This run uses the IHP SG13G2 PDK with a modified .lib file. The gates' delay, capacitance and power values were changed, so the results differ from those of the original IHP SG13G2. The other PDK files (.lef, .gds, wire RC) are unchanged.

==> src/rtl/nibble_add_seq.sv <==
// rtl/nibble_add_seq.sv - WIDTH-bit add/subtract sequenced through one 4-bit ripple-carry slice

// 4-bit ripple-carry adder slice shared across all nibble steps.
module nibble_rca4 (
  input  logic [3:0] a,
  input  logic [3:0] b,
  input  logic       cin,
  output logic [3:0] s,
  output logic       cout
);

  logic rip;

  // Ripple the carry bit by bit through the four full adders.
  always_comb begin
    rip = cin;
    s   = '0;
    for (int i = 0; i < 4; i++) begin
      s[i] = a[i] ^ b[i] ^ rip;
      rip  = (a[i] & b[i]) | (rip & (a[i] ^ b[i]));
    end
    cout = rip;
  end

endmodule

// Sequencer: accepts one operation, runs NIBS nibble steps, holds the result until taken.
module nibble_add_seq #(
  parameter int WIDTH = 32
) (
  input  logic             clk,
  input  logic             reset,
  input  logic             req_valid,
  output logic             req_ready,
  input  logic [WIDTH-1:0] a,
  input  logic [WIDTH-1:0] b,
  input  logic             cin,
  input  logic             sub,
  output logic             res_valid,
  input  logic             res_ready,
  output logic [WIDTH-1:0] sum,
  output logic             cout,
  output logic             ovf,
  output logic             busy
);

  localparam int NIBS = WIDTH / 4;
  localparam int CW   = (NIBS > 1) ? $clog2(NIBS) : 1;
  localparam logic [CW-1:0] LAST_NIB = CW'(NIBS - 1);

  typedef enum logic [1:0] {
    S_IDLE,
    S_RUN,
    S_DONE
  } state_t;

  state_t          state;
  state_t          state_nxt;

  logic [WIDTH-1:0] a_sh;
  logic [WIDTH-1:0] b_sh;
  logic [WIDTH-1:0] sum_r;
  logic             carry;
  logic [CW-1:0]    nib_cnt;
  logic             sa;
  logic             sb;

  logic [3:0]       slice_s;
  logic             slice_co;
  logic             last_nib;
  logic             accept;

  // The only adder in the block; it always sees the low nibble of the shifters.
  nibble_rca4 u_slice (
    .a    (a_sh[3:0]),
    .b    (b_sh[3:0]),
    .cin  (carry),
    .s    (slice_s),
    .cout (slice_co)
  );

  assign last_nib = (nib_cnt == LAST_NIB);
  assign accept   = (state == S_IDLE) && req_valid;

  // State register.
  always_ff @(posedge clk) begin
    if (reset) begin
      state <= S_IDLE;
    end else begin
      state <= state_nxt;
    end
  end

  // Next-state decode; leaving RUN is the only way the nibble count stops.
  always_comb begin
    state_nxt = state;
    case (state)
      S_IDLE:  if (req_valid) state_nxt = S_RUN;
      S_RUN:   if (last_nib)  state_nxt = S_DONE;
      S_DONE:  if (res_ready) state_nxt = S_IDLE;
      default: state_nxt = S_IDLE;
    endcase
  end

  // Datapath: load operands on accept, then one nibble per cycle, LSB first.
  // Subtract is folded into the load: invert B and the borrow so RUN only ever adds.
  always_ff @(posedge clk) begin
    if (reset) begin
      a_sh    <= '0;
      b_sh    <= '0;
      sum_r   <= '0;
      carry   <= 1'b0;
      nib_cnt <= '0;
      sa      <= 1'b0;
      sb      <= 1'b0;
    end else begin
      case (state)
        S_IDLE: begin
          if (accept) begin
            a_sh    <= a;
            b_sh    <= b ^ {WIDTH{sub}};
            carry   <= cin ^ sub;
            sa      <= a[WIDTH-1];
            sb      <= b[WIDTH-1] ^ sub;
            nib_cnt <= '0;
          end
        end
        S_RUN: begin
          a_sh    <= {4'b0000, a_sh[WIDTH-1:4]};
          b_sh    <= {4'b0000, b_sh[WIDTH-1:4]};
          sum_r   <= {slice_s, sum_r[WIDTH-1:4]};
          carry   <= slice_co;
          nib_cnt <= last_nib ? '0 : nib_cnt + CW'(1);
        end
        default: begin
        end
      endcase
    end
  end

  assign req_ready = (state == S_IDLE);
  assign res_valid = (state == S_DONE);
  assign busy      = (state != S_IDLE);
  assign sum       = sum_r;
  assign cout      = carry;
  // Signed overflow: operands agree in sign but the result does not.
  assign ovf       = (state == S_DONE) && (sa == sb) && (sum_r[WIDTH-1] != sa);

endmodule

==> config.mk <==
export PLATFORM = ihp-sg13g2
export DESIGN_NAME = nibble_add_seq
export DESIGN_NICKNAME = d
export VERILOG_FILES = /design/src/rtl/nibble_add_seq.sv
export SDC_FILE = /design/constraint.sdc
export NUM_CORES = 1
export LEC_CHECK = 0
export BUFFER_PORTS_ARGS = -buffer_cell sg13g2_buf_4
export CORE_AREA = 35 35 205 208
export DETAILED_ROUTE_END_ITERATION = 12
export DIE_AREA = 0 0 240 243
export LIB_FILES = /design/modified/sg13g2_stdcell_typ_1p20V_25C.lib
export PLACE_DENSITY = 0.59
export SLEW_MARGIN = 20
export SYNTH_ARGS = -nofsm -noshare
export SYNTH_HDL_FRONTEND = slang
export SYNTH_SLANG_ARGS = --single-unit
==> constraint.sdc <==
create_clock -name clk -period 1.2 [get_ports clk]
set_clock_uncertainty 0.15 [all_clocks]
set_input_delay 0.06 -clock clk [delete_from_list [all_inputs] [get_ports clk]]
set_output_delay 0.06 -clock clk [all_outputs]
set_load 0.05 [all_outputs]
==> ihp-sg13g2_excerpts/config.mk <==
# From ihp-sg13g2/config.mk (excerpt)
# The design's config.mk overrides what is set with ?=.
export DONT_USE_CELLS += \
sg13g2_lgcp_1 \
sg13g2_sighold \
sg13g2_slgcp_1 \
sg13g2_dfrbp_2
export IO_PLACER_V ?= Metal2
export IO_PLACER_H ?= Metal3
export MIN_ROUTING_LAYER    ?= Metal2
export MAX_ROUTING_LAYER    ?= Metal5
==> ihp-sg13g2_excerpts/tech.lef <==
# From ihp-sg13g2/lef/sg13g2_tech.lef (excerpt)
LAYER Metal2
  TYPE ROUTING ;
  DIRECTION VERTICAL ;
  PITCH 0.48 ;
  WIDTH 0.20 ;
END Metal2
LAYER Metal3
  TYPE ROUTING ;
  DIRECTION HORIZONTAL ;
  PITCH 0.42 ;
  WIDTH 0.20 ;
END Metal3
LAYER Metal4
  TYPE ROUTING ;
  DIRECTION VERTICAL ;
  PITCH 0.48 ;
  WIDTH 0.20 ;
END Metal4
LAYER Metal5
  TYPE ROUTING ;
  DIRECTION HORIZONTAL ;
  PITCH 0.42 ;
  WIDTH 0.20 ;
END Metal5
# From ihp-sg13g2/lef/sg13g2_stdcell.lef (excerpt)
SITE CoreSite
  CLASS CORE ;
  SIZE 0.48 BY 3.78 ;
END CoreSite
==> ihp-sg13g2_excerpts/setRC.tcl <==
# From ihp-sg13g2/setRC.tcl (excerpt)
# kohm/um and pF/um, for estimates until the routed wires are extracted.
set_layer_rc -layer Metal2 -resistance 2.53519E-03 -capacitance 1.69121E-04
set_layer_rc -layer Metal3 -resistance 1.54329E-03 -capacitance 1.82832E-04
set_layer_rc -layer Metal4 -resistance 6.31424E-04 -capacitance 1.66454E-04
set_layer_rc -layer Metal5 -resistance 6.84051E-04 -capacitance 8.57431E-05
set_wire_rc -signal -resistance 2.07259E-03 -capacitance 1.73072E-04
set_wire_rc -clock -resistance 2.48603E-03 -capacitance 1.44812E-04
==> ihp-sg13g2_excerpts/modified/cells.lib <==
/* Modified .lib (not the original IHP SG13G2 values) */
/* An excerpt, not the whole library; the values are the modified ones that the flow read. It holds,
   for a selection of cell families, the type with the most total area after synthesis (run 1). It
   also covers part of the worst setup path after layout (run 1). Some of that path's arcs have
   their delay table, with only the index points near the path's slews and loads. Further tables are
   examples, with their first few index points only. Other cells, attributes and tables are omitted.
   */
/* /design/modified/sg13g2_stdcell_typ_1p20V_25C.lib (modified) */
library (sg13g2_stdcell_typ_1p20V_25C) {
  delay_model : table_lookup;
  capacitive_load_unit (1,pf);
  leakage_power_unit : "1pW";
  time_unit : "1ns";
  voltage_unit : "1V";
  nom_voltage : 1.2;
  power_lut_template (POWER_7x7ds1) {
    variable_1 : input_transition_time;
    variable_2 : total_output_net_capacitance;
  }
  lu_table_template (TIMING_DELAY_7x7ds1) {
    variable_1 : input_net_transition;
    variable_2 : total_output_net_capacitance;
  }
  power_lut_template (passive_POWER_7x1ds1) {
    variable_1 : input_transition_time;
  }
  cell (sg13g2_a21oi_1) {
    area : 9.072;
    cell_leakage_power : 302.219;
    pin (Y) {
      direction : "output";
      function : "!((A1*A2)+B1)";
      max_capacitance : 0.3;
      timing () {
        related_pin : "A1";
        timing_sense : negative_unate;
        timing_type : combinational;
        cell_rise (TIMING_DELAY_7x7ds1) {
          index_1 ("0.0186, 0.0966");
          index_2 ("0.001, 0.0234, 0.039");
          values ( \
            "0.0394046, 0.150111, 0.225738", \
            "0.0610242, 0.177376, 0.25336" \
          );
        }
      }
      internal_power () {
        related_pin : "B1";
        rise_power (POWER_7x7ds1) {
          index_1 ("0.0186, 0.0966");
          index_2 ("0.001, 0.0234");
          values ( \
            "0.00295441, 0.00354387", \
            "0.0028761, 0.00321601" \
          );
        }
      }
    }
    pin (A1) {
      direction : "input";
      capacitance : 0.00325503;
    }
    pin (A2) {
      direction : "input";
      capacitance : 0.00329345;
    }
    pin (B1) {
      direction : "input";
      capacitance : 0.00310855;
    }
  }
  cell (sg13g2_and2_1) {
    area : 9.072;
    cell_leakage_power : 324.76;
    pin (X) {
      direction : "output";
      function : "(A*B)";
      max_capacitance : 0.3;
      timing () {
        related_pin : "A";
        timing_sense : positive_unate;
        timing_type : combinational;
        cell_rise (TIMING_DELAY_7x7ds1) {
          index_1 ("0.0186, 0.0966, 0.174");
          index_2 ("0.001, 0.0234");
          values ( \
            "0.0424304, 0.0864525", \
            "0.0630318, 0.107677", \
            "0.076551, 0.121725" \
          );
        }
      }
    }
    pin (A) {
      direction : "input";
      capacitance : 0.00282224;
    }
    pin (B) {
      direction : "input";
      capacitance : 0.00281509;
    }
  }
  cell (sg13g2_buf_1) {
    area : 7.2576;
    pin (X) {
      direction : "output";
      function : "A";
      max_capacitance : 0.3;
      timing () {
        related_pin : "A";
        timing_sense : positive_unate;
        timing_type : combinational;
        cell_rise (TIMING_DELAY_7x7ds1) {
          index_1 ("0.0186, 0.0966, 0.174");
          index_2 ("0.001, 0.0234, 0.039");
          values ( \
            "0.0402577, 0.0934052, 0.128702", \
            "0.0672092, 0.120875, 0.156229", \
            "0.0840683, 0.138331, 0.173618" \
          );
        }
      }
    }
    pin (A) {
      direction : "input";
      capacitance : 0.00303294;
    }
  }
  cell (sg13g2_buf_4) {
    area : 14.5152;
    pin (X) {
      direction : "output";
      function : "A";
      max_capacitance : 1.2;
      timing () {
        related_pin : "A";
        timing_sense : positive_unate;
        timing_type : combinational;
        cell_rise (TIMING_DELAY_7x7ds1) {
          index_1 ("0.0186, 0.0966");
          index_2 ("0.001, 0.0936, 0.156");
          values ( \
            "0.0573988, 0.118642, 0.1543", \
            "0.0911752, 0.153377, 0.188849" \
          );
        }
      }
    }
    pin (A) {
      direction : "input";
      capacitance : 0.00496088;
    }
  }
  cell (sg13g2_buf_8) {
    area : 23.5872;
    cell_leakage_power : 1558.55;
    pin (X) {
      direction : "output";
      function : "A";
      max_capacitance : 2.4;
    }
    pin (A) {
      direction : "input";
      capacitance : 0.0114781;
    }
  }
  cell (sg13g2_dfrbpq_1) {
    area : 48.9888;
    cell_leakage_power : 1194.61;
    pin (Q) {
      direction : "output";
      function : "IQ";
      max_capacitance : 0.3;
      timing () {
        related_pin : "CLK";
        timing_sense : non_unate;
        timing_type : rising_edge;
        cell_rise (TIMING_DELAY_7x7ds1) {
          index_1 ("0.0186, 0.0966");
          index_2 ("0.0234, 0.039");
          values ( \
            "0.177245, 0.211898", \
            "0.207762, 0.242507" \
          );
        }
      }
    }
    pin (CLK) {
      direction : "input";
      capacitance : 0.00376676;
      internal_power () {
        rise_power (passive_POWER_7x1ds1) {
          index_1 ("0.0186, 0.0966");
          values ( \
            "0.0204366, 0.0197219" \
          );
        }
      }
    }
    pin (D) {
      direction : "input";
      capacitance : 0.00193068;
    }
    pin (RESET_B) {
      direction : "input";
      capacitance : 0.00691786;
    }
    ff (IQ,IQN) {
      clear : "RESET_B'";
      clocked_on : "CLK";
      next_state : "D";
    }
  }
  cell (sg13g2_inv_1) {
    area : 5.4432;
    cell_leakage_power : 107.735;
    pin (Y) {
      direction : "output";
      function : "!(A)";
      max_capacitance : 0.3;
      timing () {
        related_pin : "A";
        timing_sense : negative_unate;
        timing_type : combinational;
        cell_rise (TIMING_DELAY_7x7ds1) {
          index_1 ("0.0186, 0.0966");
          index_2 ("0.001, 0.0234");
          values ( \
            "0.0148066, 0.0611258", \
            "0.02868, 0.0917129" \
          );
        }
      }
    }
    pin (A) {
      direction : "input";
      capacitance : 0.00312552;
    }
  }
  cell (sg13g2_nand2_1) {
    area : 7.2576;
    cell_leakage_power : 121.868;
    pin (Y) {
      direction : "output";
      function : "!(A*B)";
      max_capacitance : 0.3;
      timing () {
        related_pin : "A";
        timing_sense : negative_unate;
        timing_type : combinational;
        cell_rise (TIMING_DELAY_7x7ds1) {
          index_1 ("0.0186, 0.0966, 0.174");
          index_2 ("0.001, 0.0234, 0.039");
          values ( \
            "0.0172657, 0.0660138, 0.098873", \
            "0.0332163, 0.0984299, 0.132461", \
            "0.0411763, 0.124114, 0.16221" \
          );
        }
      }
      internal_power () {
        related_pin : "B";
        rise_power (POWER_7x7ds1) {
          index_1 ("0.0186, 0.0966");
          index_2 ("0.001, 0.0234");
          values ( \
            "0.00283886, 0.00305358", \
            "0.00261685, 0.00285547" \
          );
        }
      }
    }
    pin (A) {
      direction : "input";
      capacitance : 0.00386715;
    }
    pin (B) {
      direction : "input";
      capacitance : 0.00399068;
    }
  }
  cell (sg13g2_nor2_1) {
    area : 7.2576;
    cell_leakage_power : 174.139;
    pin (Y) {
      direction : "output";
      function : "!(A+B)";
      max_capacitance : 0.3;
    }
    pin (A) {
      direction : "input";
      capacitance : 0.00437858;
    }
    pin (B) {
      direction : "input";
      capacitance : 0.00420345;
    }
  }
  cell (sg13g2_nor2b_2) {
    area : 12.7008;
    pin (Y) {
      direction : "output";
      function : "!(A+!B_N)";
      max_capacitance : 0.6;
      timing () {
        related_pin : "B_N";
        timing_sense : positive_unate;
        timing_type : combinational;
        cell_rise (TIMING_DELAY_7x7ds1) {
          index_1 ("0.0186, 0.0966, 0.174");
          index_2 ("0.001, 0.0468, 0.078");
          values ( \
            "0.0510622, 0.139088, 0.197457", \
            "0.0757796, 0.163883, 0.222437", \
            "0.0921895, 0.180808, 0.239339" \
          );
        }
      }
    }
    pin (A) {
      direction : "input";
      capacitance : 0.00816718;
    }
    pin (B_N) {
      direction : "input";
      capacitance : 0.00385988;
    }
  }
  cell (sg13g2_o21ai_1) {
    area : 9.072;
    cell_leakage_power : 326.731;
    pin (Y) {
      direction : "output";
      function : "!((A1+A2)*B1)";
      max_capacitance : 0.3;
      timing () {
        related_pin : "A1";
        timing_sense : negative_unate;
        timing_type : combinational;
        cell_rise (TIMING_DELAY_7x7ds1) {
          index_1 ("0.0186, 0.0966, 0.174");
          index_2 ("0.001, 0.0234");
          values ( \
            "0.0581521, 0.194555", \
            "0.082953, 0.222748", \
            "0.0990791, 0.246876" \
          );
        }
      }
    }
    pin (A1) {
      direction : "input";
      capacitance : 0.00448416;
    }
    pin (A2) {
      direction : "input";
      capacitance : 0.004443;
    }
    pin (B1) {
      direction : "input";
      capacitance : 0.00426881;
    }
  }
  cell (sg13g2_or3_2) {
    area : 14.5152;
    cell_leakage_power : 299.878;
    pin (X) {
      direction : "output";
      function : "(A+B+C)";
      max_capacitance : 0.6;
      timing () {
        related_pin : "A";
        timing_sense : positive_unate;
        timing_type : combinational;
        cell_rise (TIMING_DELAY_7x7ds1) {
          index_1 ("0.0186, 0.0966, 0.174");
          index_2 ("0.001, 0.0468");
          values ( \
            "0.0565962, 0.112576", \
            "0.0898662, 0.146383", \
            "0.113703, 0.171761" \
          );
        }
      }
    }
    pin (A) {
      direction : "input";
      capacitance : 0.0033614;
    }
    pin (B) {
      direction : "input";
      capacitance : 0.003278;
    }
    pin (C) {
      direction : "input";
      capacitance : 0.00311572;
    }
  }
  cell (sg13g2_tiehi) {
    area : 7.2576;
    cell_leakage_power : 139.359;
    pin (L_HI) {
      direction : "output";
      function : "1";
    }
  }
  cell (sg13g2_xor2_1) {
    area : 14.5152;
    cell_leakage_power : 255.047;
    pin (X) {
      direction : "output";
      function : "(A^B)";
      max_capacitance : 0.3;
      timing () {
        related_pin : "A";
        timing_sense : non_unate;
        timing_type : combinational;
        cell_rise (TIMING_DELAY_7x7ds1) {
          index_1 ("0.0186, 0.0966");
          index_2 ("0.001, 0.0234, 0.039");
          values ( \
            "0.0522663, 0.169694, 0.250119", \
            "0.0777322, 0.199153, 0.27984" \
          );
        }
      }
    }
    pin (A) {
      direction : "input";
      capacitance : 0.00568782;
    }
    pin (B) {
      direction : "input";
      capacitance : 0.00508425;
    }
  }
}
# results with the modified .lib
## Word-level counts from Yosys, hierarchy flattened

Index checks and enable logic that the tools add are counted.

| storage, ports and cells | value |
|---|---|
| input port bits | 70 |
| word-level logic and storage cells | 63 |
| register bits | 104 |

| cells by class | value |
|---|---|
| equal/unequal tests | 9 |
| reductions and logical operators | 9 |
| muxes and demuxes | 13 |
| add/subtract/negate cells | 1 |
| bitwise gates (word level) | 23 |

Operators by type and width:

| cell | number |
|---|---|
| $pmux 32 s2 | 2 |
| $mux 32 | 2 |
| $xor 32x32->32 | 1 |
| $xor 1x1->1 | 10 |
| $and 1x1->1 | 8 |
| $mux 2 | 3 |
| $mux 3 | 2 |
| $pmux 2 s3 | 1 |
| $pmux 3 s2 | 1 |
| $ne 2x1->1 const B | 2 |
| $ne 2x2->1 const B | 2 |
| $or 1x1->1 | 4 |
| $reduce_and 2->1 | 2 |
| $reduce_bool 2->1 | 2 |
| $add 3x1->3 const B | 1 |
| $eq 3x3->1 const B | 1 |
| $logic_and 1x1->1 | 3 |
| $reduce_and 3->1 | 1 |
| $eq 2x1->1 const B | 1 |
| $eq 2x2->1 const B | 1 |
| $logic_not 2->1 | 1 |
| $pmux 1 s2 | 1 |
| $eq 1x1->1 | 1 |
| $mux 1 | 1 |
| $ne 1x1->1 | 1 |

## Longest topological paths before layout

Gate-level depths: netlist (run 1).

| depth | value |
|---|---|
| depth after elaboration | 10 |
| gate-level depth with buffers | 8 |

## Modules after synthesis

From an unflattened synthesis (run 1), not the netlist that was laid out.

| unflattened totals | value |
|---|---|
| cells, all modules | 549 |
| area, all modules | 9,428.0 µm² |

Modules (own cells, without submodules):

| module | cells each | area an instance (µm²) | times used |
|---|---|---|---|
| nibble_add_seq | 527 | 9,188.5 | 1 |
| nibble_rca4 | 22 | 239.5 | 1 |

## Worst setup path after synthesis (run 1)

OpenSTA, ideal clock, no wires.

| path | value |
|---|---|
| path type | register to register |
| start | register carry, in the netlist cout |
| end | register carry, in the netlist cout |
| cell stages (with the launch flop) | 6 |
| path slack | 178 ps |
| data arrival time | 764 ps |
| clock period less this slack | 1,022 ps |
| setup time | 108 ps |
| cells stage by stage | dfrbpq_1 -> a21oi_2 -> o21ai_1 -> a21o_2 -> nand3_1 -> a221oi_1 |

| on the way | value |
|---|---|
| longest elaborated chain between the ends | 9 |

Ends and longest elaborated chain:

| what | line | text |
|---|---|---|
| start, declared | 63 | `logic carry;` |
| start signal, assigned | 122 | `carry <= cin ^ sub;` |
| start signal, assigned | 132 | `carry <= slice_co;` |
| $and 1x1->1 | 20 | `rip = (a[i] & b[i]) \| (rip & (a[i] ^ b[i]));` |
| $or 1x1->1 | 20 |  |
| $and 1x1->1 | 20 |  |
| $or 1x1->1 | 20 |  |
| $and 1x1->1 | 20 |  |
| $or 1x1->1 | 20 |  |
| $and 1x1->1 | 20 |  |
| $or 1x1->1 | 20 |  |
| $pmux 1 s2 | 117 | `case (state)` |

Every way passes these cells.
A chain may end at the register's enable or synchronous reset.

## Final worst setup path (run 1)

| path | value |
|---|---|
| start | register state[1] |
| end | output port ovf |

| on the way | value |
|---|---|
| longest elaborated chain between the ends | 3 |

Ends and longest elaborated chain:

| what | line | text |
|---|---|---|
| start, declared | 57 | `state_t state;` |
| start signal, assigned | 90 | `state <= state_nxt;` |
| $eq 2x2->1 | 147 | `assign ovf = (state == S_DONE) && (sa == sb) && (sum_r[WIDTH-1] != sa);` |
| $logic_and 1x1->1 (2 in series) | 147 |  |
| end, declared | 43 | `output logic ovf,` |

Every way passes these cells.

## Use of the excerpt's cells after synthesis (run 1)

Instances and area:

| library cell | number | area (µm²) |
|---|---|---|
| dfrbpq_1 | 104 | 5,094.8 |
| nand2_1 | 156 | 1,132.2 |
| a21oi_1 | 123 | 1,115.9 |
| buf_8 | 23 | 542.5 |
| xor2_1 | 34 | 493.5 |
| nor2_1 | 44 | 319.3 |
| buf_4 | 9 | 130.6 |
| buf_1 | 11 | 79.8 |
| o21ai_1 | 4 | 36.3 |
| and2_1 | 3 | 27.2 |
| or3_2 | 1 | 14.5 |
| tiehi | 1 | 7.3 |
| inv_1 | 1 | 5.4 |
| other types (18) | 81 | 909.4 |
| all cells | 595 | 9,908.9 |

## Slew, load and delay along the final worst setup path (run 1)

With extracted wires. A load is pins plus wire; the timer also models wire resistance, so a delay can differ from the table's value at that load.

| start of the path | value |
|---|---|
| path type | register to output |
| clock arrival at the launching flip-flop | 0.2681 ns |

Arc by arc:

| library cell | arc | transitions | input wire delay (ns) | slew at the input (ns) | fanout | load capacitance (pF) | arc delay (ns) | arrival at the output (ns) |
|---|---|---|---|---|---|---|---|---|
| dfrbpq_1 | CLK -> Q | rise -> rise | 0.0000 | 0.0252 | 6 | 0.0351 | 0.2053 | 0.4734 |
| buf_1 | A -> X | rise -> rise | 0.0002 | 0.1180 | 4 | 0.0192 | 0.1154 | 0.5891 |
| nor2b_2 | B_N -> Y | rise -> rise | 0.0002 | 0.0702 | 3 | 0.0289 | 0.1207 | 0.7099 |
| nor2b_2 | B_N -> Y | rise -> rise | 0.0002 | 0.0893 | 1 | 0.0145 | 0.0993 | 0.8095 |
| buf_4 | A -> X | rise -> rise | 0.0003 | 0.0538 | 1 | 0.0550 | 0.1080 | 0.9178 |

| end of the path | value |
|---|---|
| data arrival time | 0.9189 ns |
| required time | 0.9900 ns |
| path slack | 0.0711 ns |

# results with the modified .lib
==> results.ini, run 1 <==
[status]
status=finished with violations
violations=fanout limit

[pwr]
max-vdd-ir-drop_uv=10500
powerDensity_nw_per_um2=1040
p_leak_nw=2450
total_power_mw=14.6

[hold_path]
min_to=b_sh[25]$_SDFFE_PP0P_
hp-start=b_sh[29]$_SDFFE_PP0P_
holdPathStages=2
hp-class=reg -> reg

[floorplan]
fp.dieW_um=240
start_util_pct=34.3
num_rows=45
io_pins=107
tap_cells=0
dieArea_sq_um=58300
dieHeight_um=243
coreArea_sq_um=28900

[placed_design]
place_congestion=0.524
io_buffer_count=106
dpl.hpwl_um=17200

[sta]
drv_fanout=1
tightest_slew_ns=0.189
fin_tns_setup_ns=0
period_needed_ns=1.13
hold_violations=0
max_slew_margin_pct=92.5
setup_viol=0
rsz0062_at_grt=no
max_freq_ghz=0.886
finalMaxSlewViolations=0
fin_crit_sh_pct=94.1

[worst_setup_path]
endpoint_kind=primary output
worstReg2RegEnd=cout$_SDFFE_PP0P_
crit_path_start_kind=flop
cp.required_ns=0.99
slowest_stage=dfrbpq_1
reg2reg_depth=6
crit_family=buffers and inverters
rrSetupSlack_ns=0.10
slowest_delay_ns=0.21
cp_data_arrival_time_ns=0.92
crit_type=reg -> out
worstPathMaxFanout=6
cpMostUsedCell=nor2b_2
path_cells=buf_1 > nor2b_2 > nor2b_2 > buf_4
timing.rr.start=state[1]$_SDFFE_PP0P_
path_buf_inv=2

[yosys]
synth-main-ff-cell=dfrbpq_1
yosys_register_bits=104
synth.largest_area_cell=dfrbpq_1
syn-cell-area_sq_um=9910
yosysWarnings=1
synth_top_area_share_pct=51.4
synth_area_leaders=dfrbpq_1, nand2_1, a21oi_1
yosysSeqAreaShare_pct=51.4
synth_area_per_cell_sq_um=16.7
syn-instance-count=595
ys_types=31

[global_routing]
grt_usage_pct=5.11
grt-ovfl-total=0
grt_max_degree=17
grt_antenna_before_repair=0
grt_pass1_vias=5038
grt_first_pass_wirelength_um=33700

[clock_tree]
cts_sinks=104
cts_tree=done
clk_pin_slew_ns=0.03
cts_made_buffers=17
clockBufferDepth=2
cts_htree_levels=4
cts_setup_buffers=0
root_buffer=buf_8
clock_latency_ns=0.28

[run]
cap_violations=0

[finish]
syn_to_final_growth_pct=41.4
fillCellCount=1667
antenna_cells=0
final_layout_size_suffix_gt1_share_pct=18.7
fin_nets=989

[detailed_routing]
postRouteAntennaNets=0
vias_per_cell=5.06
wl_metal4_um=99
wl_um=21800
drt_iter0_drc=124
metal2_length_um=12100
vias=4679
dr_wl_metal3_um=9570
post-route-drc-count=0
drt_pre_antenna_iters=4
post_drt_wl_per_cell_um=23.6

==> worst max path at each step <==
stage                                      from                    end  slack, ns  depth (start not counted)
after global routing      state[1]$_SDFFE_PP0P_                    ovf      0.002                          4
after detailed placement  state[0]$_SDFFE_PP0P_  b_sh[17]$_SDFFE_PP0P_       0.15                          6
final                     state[1]$_SDFFE_PP0P_                    ovf       0.07                          4
after CTS                 state[1]$_SDFFE_PP0P_                    ovf       0.04                          4
after global placement    state[0]$_SDFFE_PP0P_  a_sh[15]$_SDFFE_PP0P_       0.15                          7
after floorplan               cout$_SDFFE_PP0P_      cout$_SDFFE_PP0P_       0.18                          5
==> placed cells by master (no fill, tap or decap), types with 16 or more instances in the layout <==
master / instances
nand2_1: 156
a21oi_1: 123
buf_4: 111
tiehi: 104
dfrbpq_1: 103
dlygate4sd3_1: 70
nor2_1: 44
buf_1: 42
a22oi_1: 37
xor2_1: 34
buf_2: 33
buf_16: 16
==> layer usage <==
metal   up-vias  share of wire (%)  global-route usage [%]
Metal1     2633                  -                       -
Metal5        -                  0                       0
Metal3       30                 44                    8.09
Metal4        0               0.45                       0
Metal2     2016                 56                    12.9
==> per-stage QoR <==
step	std cells	utilization, %	worst slack (ns)	area, sq um	hold WS, ns
2_1_floorplan	698	-	0.178	10700	0.00528
3_3_place_gp	830	41.7	0.151	12000	0.0666
3_5_place_dp	830	41.7	0.146	12000	0.0629
4_1_cts	925	48.5	0.0377	14000	0.0727
5_1_grt	925	48.5	0.00200	14000	0.0571
6_report	925	48.5	0.0711	14000	0.0847
==> cell families (layout without fill, tap and decap cells) <==
family,count (synthesis),after routing,share of synthesized area (%)
AOI/OAI and AO/OA,168,168,16.2
xor gates and xnor gates,39,39,5.71
buffers and inverters,51,278,8.66
DFF,104,104,51.4
other,1,104,0.0732
and+or+nand+nor,232,232,17.9
==> synth_stat cells, types with 2 or more instances <==
cell type,instances
a21oi_1,123
a22oi_1,37
and2_1,3
buf_1,11
buf_2,6
buf_4,9
buf_8,23
dfrbpq_1,104
nand2_1,156
nand2b_1,5
nand3_1,3
nand3b_1,3
nor2_1,44
nor2_2,2
nor2b_1,6
nor3_1,5
o21ai_1,4
xnor2_1,5
xor2_1,34
==> state kept, by name, indices dropped and copies added, names as in the netlist <==
name and flops:
a_sh 32, b_sh 32, cout 1, nib_cnt 3, sa 1, sb 1
state 2, sum 32
==> cell type report <==
type                    instances  area, sq um  area share, %
flip-flops and latches        104         5100           36.4
multi-input cells             439         3960           28.2
repair buffers                252         3380           24.1
clock buffers                  25          822           5.86
tie cells                     104          755           5.39
inverters                       1         5.44         0.0388
==> power by group <==
group          internal [mW]  switching (mW)  total (mW)
registers               9.07          0.0838        9.15
clock network           3.02            1.27        4.30
logic                  0.666           0.496        1.16
==> worst reg2reg max path, stage by stage, from the launching register on <==
cell and delay [ns]:
dfrbpq_1 0.19, nor2_2 0.10, nand3_1 0.07, dlygate4sd3_1 0.32
nand2_1 0.03, a21oi_1 0.03, a221oi_1 0.11
==> repair_timing <==
| item | CTS | global route |
|---|---|---|
| hold endpoints to repair | 87 | 0 |
| hold buffers | 70 | 0 |
| gates resized for setup | 2 | 1 |
| endpoints found under the setup margin | 1 | 1 |
(Power assumes the default switching activity.)
==> run 2, diff against run 1 <==
- CORE_AREA: 35 35 205 208 -> 35 35 201 204
- DIE_AREA: 0 0 240 243 -> 0 0 236 239
- SYNTH_HIERARCHICAL: not set -> 1
- clock period: 1.2 -> 1.1 ns (I/O delays scaled with it)
# results with the modified .lib
==> run 2 against run 1 <==
  * The flow still finishes with violations (fanout limit)
  * Count of clock-buffer cells in the layout stayed put
  * Die area decreased by 3.3%
  * Clock power increased by 8.8%
  * Combinational power increased by 31%
  * Cell count fell by 3.7%
  * Non-clock buffer count is 7 higher
  * Area after synthesis shrank 4.9%
  * Worst setup slack improved by 0.016 ns
  * Wire length up 0.34%
  * Flip-flop and latch count unchanged
  * Via count fell by 3.4%
  * Largest power group unchanged
==> results.ini, run 2 <==
[yosys]
synth.most_common_cell=dfrbpq_1
yosysWarnings=4  ; +3
yosys-top-cells-count=dfrbpq_1, nand2_1, nor2_1, a21oi_1, a22oi_1
syn-cell-area_sq_um=9430  ; -4.9%
yosys_register_bits=104  ; unchanged
ys_types=24  ; -23%
synth_area_leaders=dfrbpq_1, nand2_1, xnor2_1
synth.largest_area_cell=dfrbpq_1
synth-main-ff-cell=dfrbpq_1
synth_area_per_cell_sq_um=17.2  ; +3.1%
syn-instance-count=549  ; -7.7%
synth_top_area_share_pct=54.0  ; +2.6 points
yosysSeqAreaShare_pct=54.0  ; +2.6 points

[sta]
tightest_slew_ns=0.212  ; +0.0228 ns
fin_tns_setup_ns=0  ; unchanged
setup_viol=0  ; unchanged
max_freq_ghz=0.988
finalMaxSlewViolations=0  ; unchanged
fin_crit_sh_pct=92.0
max_slew_margin_pct=91.5  ; -0.91 points
period_needed_ns=1.01
hold_violations=0  ; unchanged
drv_fanout=1  ; unchanged
rsz0062_at_grt=no

[detailed_routing]
post-route-drc-count=0  ; unchanged
post_drt_wl_per_cell_um=24.5  ; +4.2%
vias_per_cell=5.08  ; +0.33%
drt_iter0_drc=191  ; +54%
vias=4522  ; -3.4%
wl_um=21900  ; +0.34%
drt_pre_antenna_iters=4  ; unchanged
postRouteAntennaNets=0  ; unchanged

[worst_setup_path]
crit_family=flip-flops
slowest_delay_ns=0.18  ; -0.03 ns
path_buf_inv=2  ; unchanged
crit_type=reg -> out
endpoint_kind=primary output
crit_path_start_kind=flop
slowest_stage=dfrbpq_1
cp.required_ns=0.89  ; -0.10 ns
cp_data_arrival_time_ns=0.81  ; -0.11 ns
worstPathMaxFanout=5  ; -1
path_cells=inv_1 > nor2_2 > nor2b_1 > buf_4

[placed_design]
post-place-cells=782  ; -5.8%
place_congestion=0.547  ; +4.5%
io_buffer_count=106  ; unchanged
placed_cell_area_sq_um=11800  ; -1.6%
dpl.hpwl_um=17200  ; +0.15%

[global_routing]
grt_max_degree=17  ; unchanged
grt_usage_pct=5.25  ; +0.14 points
grt_pass1_vias=4928  ; -2.2%
grt_antenna_before_repair=0  ; unchanged
grt-ovfl-total=0  ; unchanged
grt_first_pass_wirelength_um=33700  ; about the same

[finish]
antenna_cells=0  ; unchanged
layout_common_cells=buf_4, tiehi, dfrbpq_1, dlygate4sd3_1, nand2_1
layout_commonest_cell=buf_4
instances_no_fill=891  ; -3.7%
final_util_pct=52.1  ; +3.7 points
syn_to_final_growth_pct=48.9
final_layout_size_suffix_gt1_share_pct=17.4  ; -1.3 points
fin_nets=955  ; -3.4%
final_cell_area_sq_um=14000  ; +0.14%
fillCellCount=1517  ; -9.0%

[pwr]
max-vdd-ir-drop_uv=18100  ; +72%
p_leak_nw=2140  ; -12%
powerDensity_nw_per_um2=1160  ; +11%
total_power_mw=16.3  ; +11%

[floorplan]
num_rows=43  ; -4.4%
io_pins=107  ; unchanged
fp.dieW_um=236  ; -1.7%
coreArea_sq_um=26900  ; -6.9%
tap_cells=0  ; unchanged
dieHeight_um=239  ; -1.6%
dieArea_sq_um=56400  ; -3.3%
start_util_pct=35.0  ; +0.74 points

[clock_tree]
cts_tree=done
cts_made_buffers=17  ; unchanged
clock_latency_ns=0.27  ; about the same
cts_htree_levels=4  ; unchanged
clockBufferDepth=2  ; unchanged
clk_pin_slew_ns=0.03  ; about the same
root_buffer=buf_8
cts_sinks=104  ; unchanged

[status]
status=finished with violations
violations=fanout limit

[hold_path]
hp-class=in -> reg

[run]
cap_violations=0  ; unchanged

==> run 2: cell count changes after synthesis, moves of 14 or more <==
| cell | previous run | this run |
|---|---|---|
| nand2_1 | 156 | 75 |
| a21oi_1 | 123 | 43 |
| xnor2_1 | 5 | 37 |
| o21ai_1 | 4 | 34 |
| xor2_1 | 34 | 4 |
| mux2_1 | 0 | 28 |
| nor2_1 | 44 | 70 |
| nor3_1 | 5 | 29 |
| buf_8 | 23 | 3 |
| nor2b_1 | 6 | 23 |
| buf_2 | 6 | 20 |
==> run 2: worst paths after layout <==
path | from | end | slack (ns) | cells past startpoint
max reg2reg | state[0]$_SDFFE_PP0P_ | b_sh[17]$_SDFFE_PP0P_ | 0.09 | 5
min | sub | b_sh[13]$_SDFFE_PP0P_ | 0.02 | 4
max | state[1]$_SDFFE_PP0P_ | ovf | 0.09 | 4
min reg2reg | b_sh[31]$_SDFFE_PP0P_ | b_sh[31]$_SDFFE_PP0P_ | 0.09 | 2
==> run 2: layer usage <==
layer	vias up	routed length, um	part of all wire, %	global-route usage, %
Metal1	2511	-	-	-
Metal2	1981	12400	57	13.4
Metal3	30	9340	43	8.09
Metal4	0	76	0.35	0
Metal5	-	0	0	0
==> run 2: area by class of cell <==
type	count	area (sq um)	area share (%)
clock buffer	25	822	5.86
inverter	2	12.7	0.0905
multi-input combinational	397	3900	27.8
sequential	104	5100	36.3
tie	104	755	5.38
timing repair buffer	259	3450	24.6
==> run 2: worst min-delay path, delay by kind of cell <==
kind            cells  cell delay [ns]
buf+inv             2             0.18
xor+xnor            1             0.11
compound gates      1             0.06
==> run 2: cell families after synthesis <==
group                     count (synthesis)  synth area share, %
AOI/OAI and AO/OA                       116                 11.9
xor gates and xnor gates                 41                 6.31
buffers and inverters                    47                 4.58
DFF                                     104                 54.0
muxes                                    28                 5.39
other                                     1               0.0770
and+or+nand+nor                         212                 17.7
==> run 2: report_power, final <==
group	internal [mW]	switching, mW
logic	0.926	0.589
clock network	3.30	1.38
registers	9.99	0.102
total	14.2	2.08
==> run 2: timing repair <==
action | in CTS | in global routing
endpoints found under the setup margin | 0 | 22
setup buffers | 0 | 1
hold buffers | 83 | 0
hold endpoints to repair | 75 | 0
resized for setup | 0 | 3
==> run 2: metrics by stage <==
step	hold slack, ns	worst slack [ns]
after global placement	0.0587	0.0669
after CTS	0.00107	0.0164
after detailed placement	0.0605	0.0207
after floorplan	-0.0000205	0.00892
final	0.0158	0.0875
after global routing	0.0203	0.00750
==> run 3, diff against run 2 <==
- CORE_AREA: 35 35 201 204 -> 35 35 205 208
- DIE_AREA: 0 0 236 239 -> 0 0 240 243
- SLEW_MARGIN: 20 -> not set
- SYNTH_HIERARCHICAL: 1 -> not set
# results with the modified .lib
==> run 3 against run 2 <==
  * First-iteration DRC count decreased by 27%
  * Critical endpoint is now b_sh[30]$_SDFFE_PP0P_
  * The flow still finishes with violations (fanout limit)
  * Clock power barely moved
  * Non-clock buffer count increased by 4
  * Highest routed layer unchanged
  * Largest power group unchanged
  * Cell count increased by 5.1%
  * Worst setup slack got worse by 0.0021 ns
  * Combinational power fell by 14%
  * Critical path depth increased by 3
  * Sequential power about the same
  * Total power down 1.9%
==> results.ini, run 3 (synthesis results as in run 1) <==
[status]
status=finished with violations
violations=fanout limit

[floorplan]
start_util_pct=34.3  ; -0.74 points
io_pins=107  ; unchanged
tap_cells=0  ; unchanged
dieHeight_um=243  ; +1.7%
fp.dieW_um=240  ; +1.7%
num_rows=45  ; +4.7%
coreArea_sq_um=28900  ; +7.4%
dieArea_sq_um=58300  ; +3.4%

[placed_design]
placed_cell_area_sq_um=12100  ; +2.2%
dpl.hpwl_um=17200  ; -0.17%
io_buffer_count=106  ; unchanged
place_congestion=0.524  ; -4.2%

[finish]
final_layout_size_suffix_gt1_share_pct=17.6  ; +0.23 points
layout_common_cells=nand2_1, a21oi_1, buf_4, tiehi, dfrbpq_1
layout_commonest_cell=nand2_1
fillCellCount=1715  ; +13%
final_util_pct=48.9  ; -3.3 points
syn_to_final_growth_pct=42.5
antenna_cells=0  ; unchanged
fin_nets=1000  ; +4.7%
final_cell_area_sq_um=14100  ; +0.63%

[worst_setup_path]
slowest_stage=dlygate4sd3_1
worstPathMaxFanout=8  ; +3
cp.required_ns=1.13  ; +0.24 ns
crit_path_start_kind=input pin
slowest_delay_ns=0.31  ; +0.13 ns
endpoint_kind=flop
crit_family=buffers and inverters
crit_type=in -> reg
path_cells=dlygate4sd3_1 > buf_4 > buf_4 > xor2_1 > dlygate4sd3_1 > a22oi_1 > nor2_1
path_buf_inv=4  ; +2
cp_data_arrival_time_ns=1.04  ; +0.23 ns

[clock_tree]
cts_sinks=104  ; unchanged
cts_made_buffers=17  ; unchanged
root_buffer=buf_8
cts_tree=done
clock_latency_ns=0.27  ; about the same
clk_pin_slew_ns=0.03  ; about the same
clockBufferDepth=2  ; unchanged
cts_htree_levels=4  ; unchanged

[sta]
drv_fanout=1  ; unchanged
max_slew_margin_pct=92.7  ; +1.1 points
finalMaxSlewViolations=0  ; unchanged
rsz0062_at_grt=no
hold_violations=0  ; unchanged
max_freq_ghz=0.986  ; -0.20%
setup_viol=0  ; unchanged
fin_crit_sh_pct=92.2  ; +0.19 points
tightest_slew_ns=0.183  ; -0.0287 ns
period_needed_ns=1.01  ; +0.00206 ns
fin_tns_setup_ns=0  ; unchanged
fin_hold_ws_ns=0.0702  ; +0.0544 ns

[global_routing]
grt_max_degree=17  ; unchanged
grt_first_pass_wirelength_um=34000  ; +0.83%
grt_pass1_vias=5060  ; +2.7%
grt_antenna_before_repair=0  ; unchanged
grt-ovfl-total=0  ; unchanged
grt_usage_pct=5.15  ; -0.10 points

[detailed_routing]
postRouteAntennaNets=0  ; unchanged
dr_wl_metal3_um=9550  ; +2.2%
vias=4774  ; +5.6%
wl_metal4_um=221  ; +190%
post_drt_wl_per_cell_um=23.8  ; -3.0%
drt_iter0_drc=139  ; -27%
wl_um=22300  ; +1.9%
post-route-drc-count=0  ; unchanged
vias_per_cell=5.10  ; +0.50%
drt_pre_antenna_iters=4  ; unchanged
metal2_length_um=12500  ; +0.44%

[pwr]
p_leak_nw=2400  ; +12%
max-vdd-ir-drop_uv=19400  ; +7.3%
powerDensity_nw_per_um2=1130  ; -2.5%

[hold_path]
hp-class=in -> reg

[run]
cap_violations=0  ; unchanged

run 3: timing repair:
| action | CTS | global route |
|---|---|---|
| endpoints found under the setup margin | 0 | 15 |
| hold buffers | 73 | 0 |
| gates resized for setup | 0 | 3 |
| endpoints found under the hold margin | 77 | 0 |
| setup buffers | 0 | 0 |
run 3: layout make-up:
class	instances	area (sq um)	area share, %
Tie cell	104	755	5.34
Clock buffer	25	822	5.82
Multi-Input combinational cell	439	3950	28.0
Timing Repair Buffer	263	3490	24.7
Sequential cell	104	5100	36.1
Inverter	1	5.44	0.0385
run 3: path summary, 6_finish.rpt:
path	cells past startpoint	slack, ns	endpoint	startpoint
min	3	0.07	b_sh[20]$_SDFFE_PP0P_	reset
max reg2reg	6	0.10	b_sh[15]$_SDFFE_PP0P_	state[0]$_SDFFE_PP0P_
min reg2reg	2	0.09	b_sh[22]$_SDFFE_PP0P_	b_sh[26]$_SDFFE_PP0P_
max	7	0.09	b_sh[30]$_SDFFE_PP0P_	sub
run 3: metal layers:
layer   part of all wire (%)  up-vias  global-route usage (%)
Metal1                     -     2652                       -
Metal2                    56     2086                    13.3
Metal3                    43       36                    7.90
Metal4                  0.99        0                       0
Metal5                     0        -                       0
run 3: where the power goes:
part           total [mW]  switching [mW]  internal [mW]
Clock                4.69            1.39           3.30
Sequential           9.98          0.0905           9.89
Combinational        1.30           0.551          0.753
Total                16.0            2.04           13.9
run 3: per-stage QoR:
step / total power, mW / setup slack, ns / instances
detailed placement: 11.1 / 0.0448 / 838
global placement: 11.1 / 0.0734 / 838
finish: 16.0 / 0.0855 / 936
CTS: 16.0 / 0.00203 / 936
floorplan: 10.8 / 0.0776 / 698
global route: 16.3 / 0.000901 / 936
run 3: worst reg2reg max path, delay by kind of cell (launching register included):
family                 cells  stage delay [ns]
AOI/OAI and AO/OA          2             0.16
buffers and inverters      2             0.25
DFF                        1             0.18
and+or+nand+nor            2             0.16
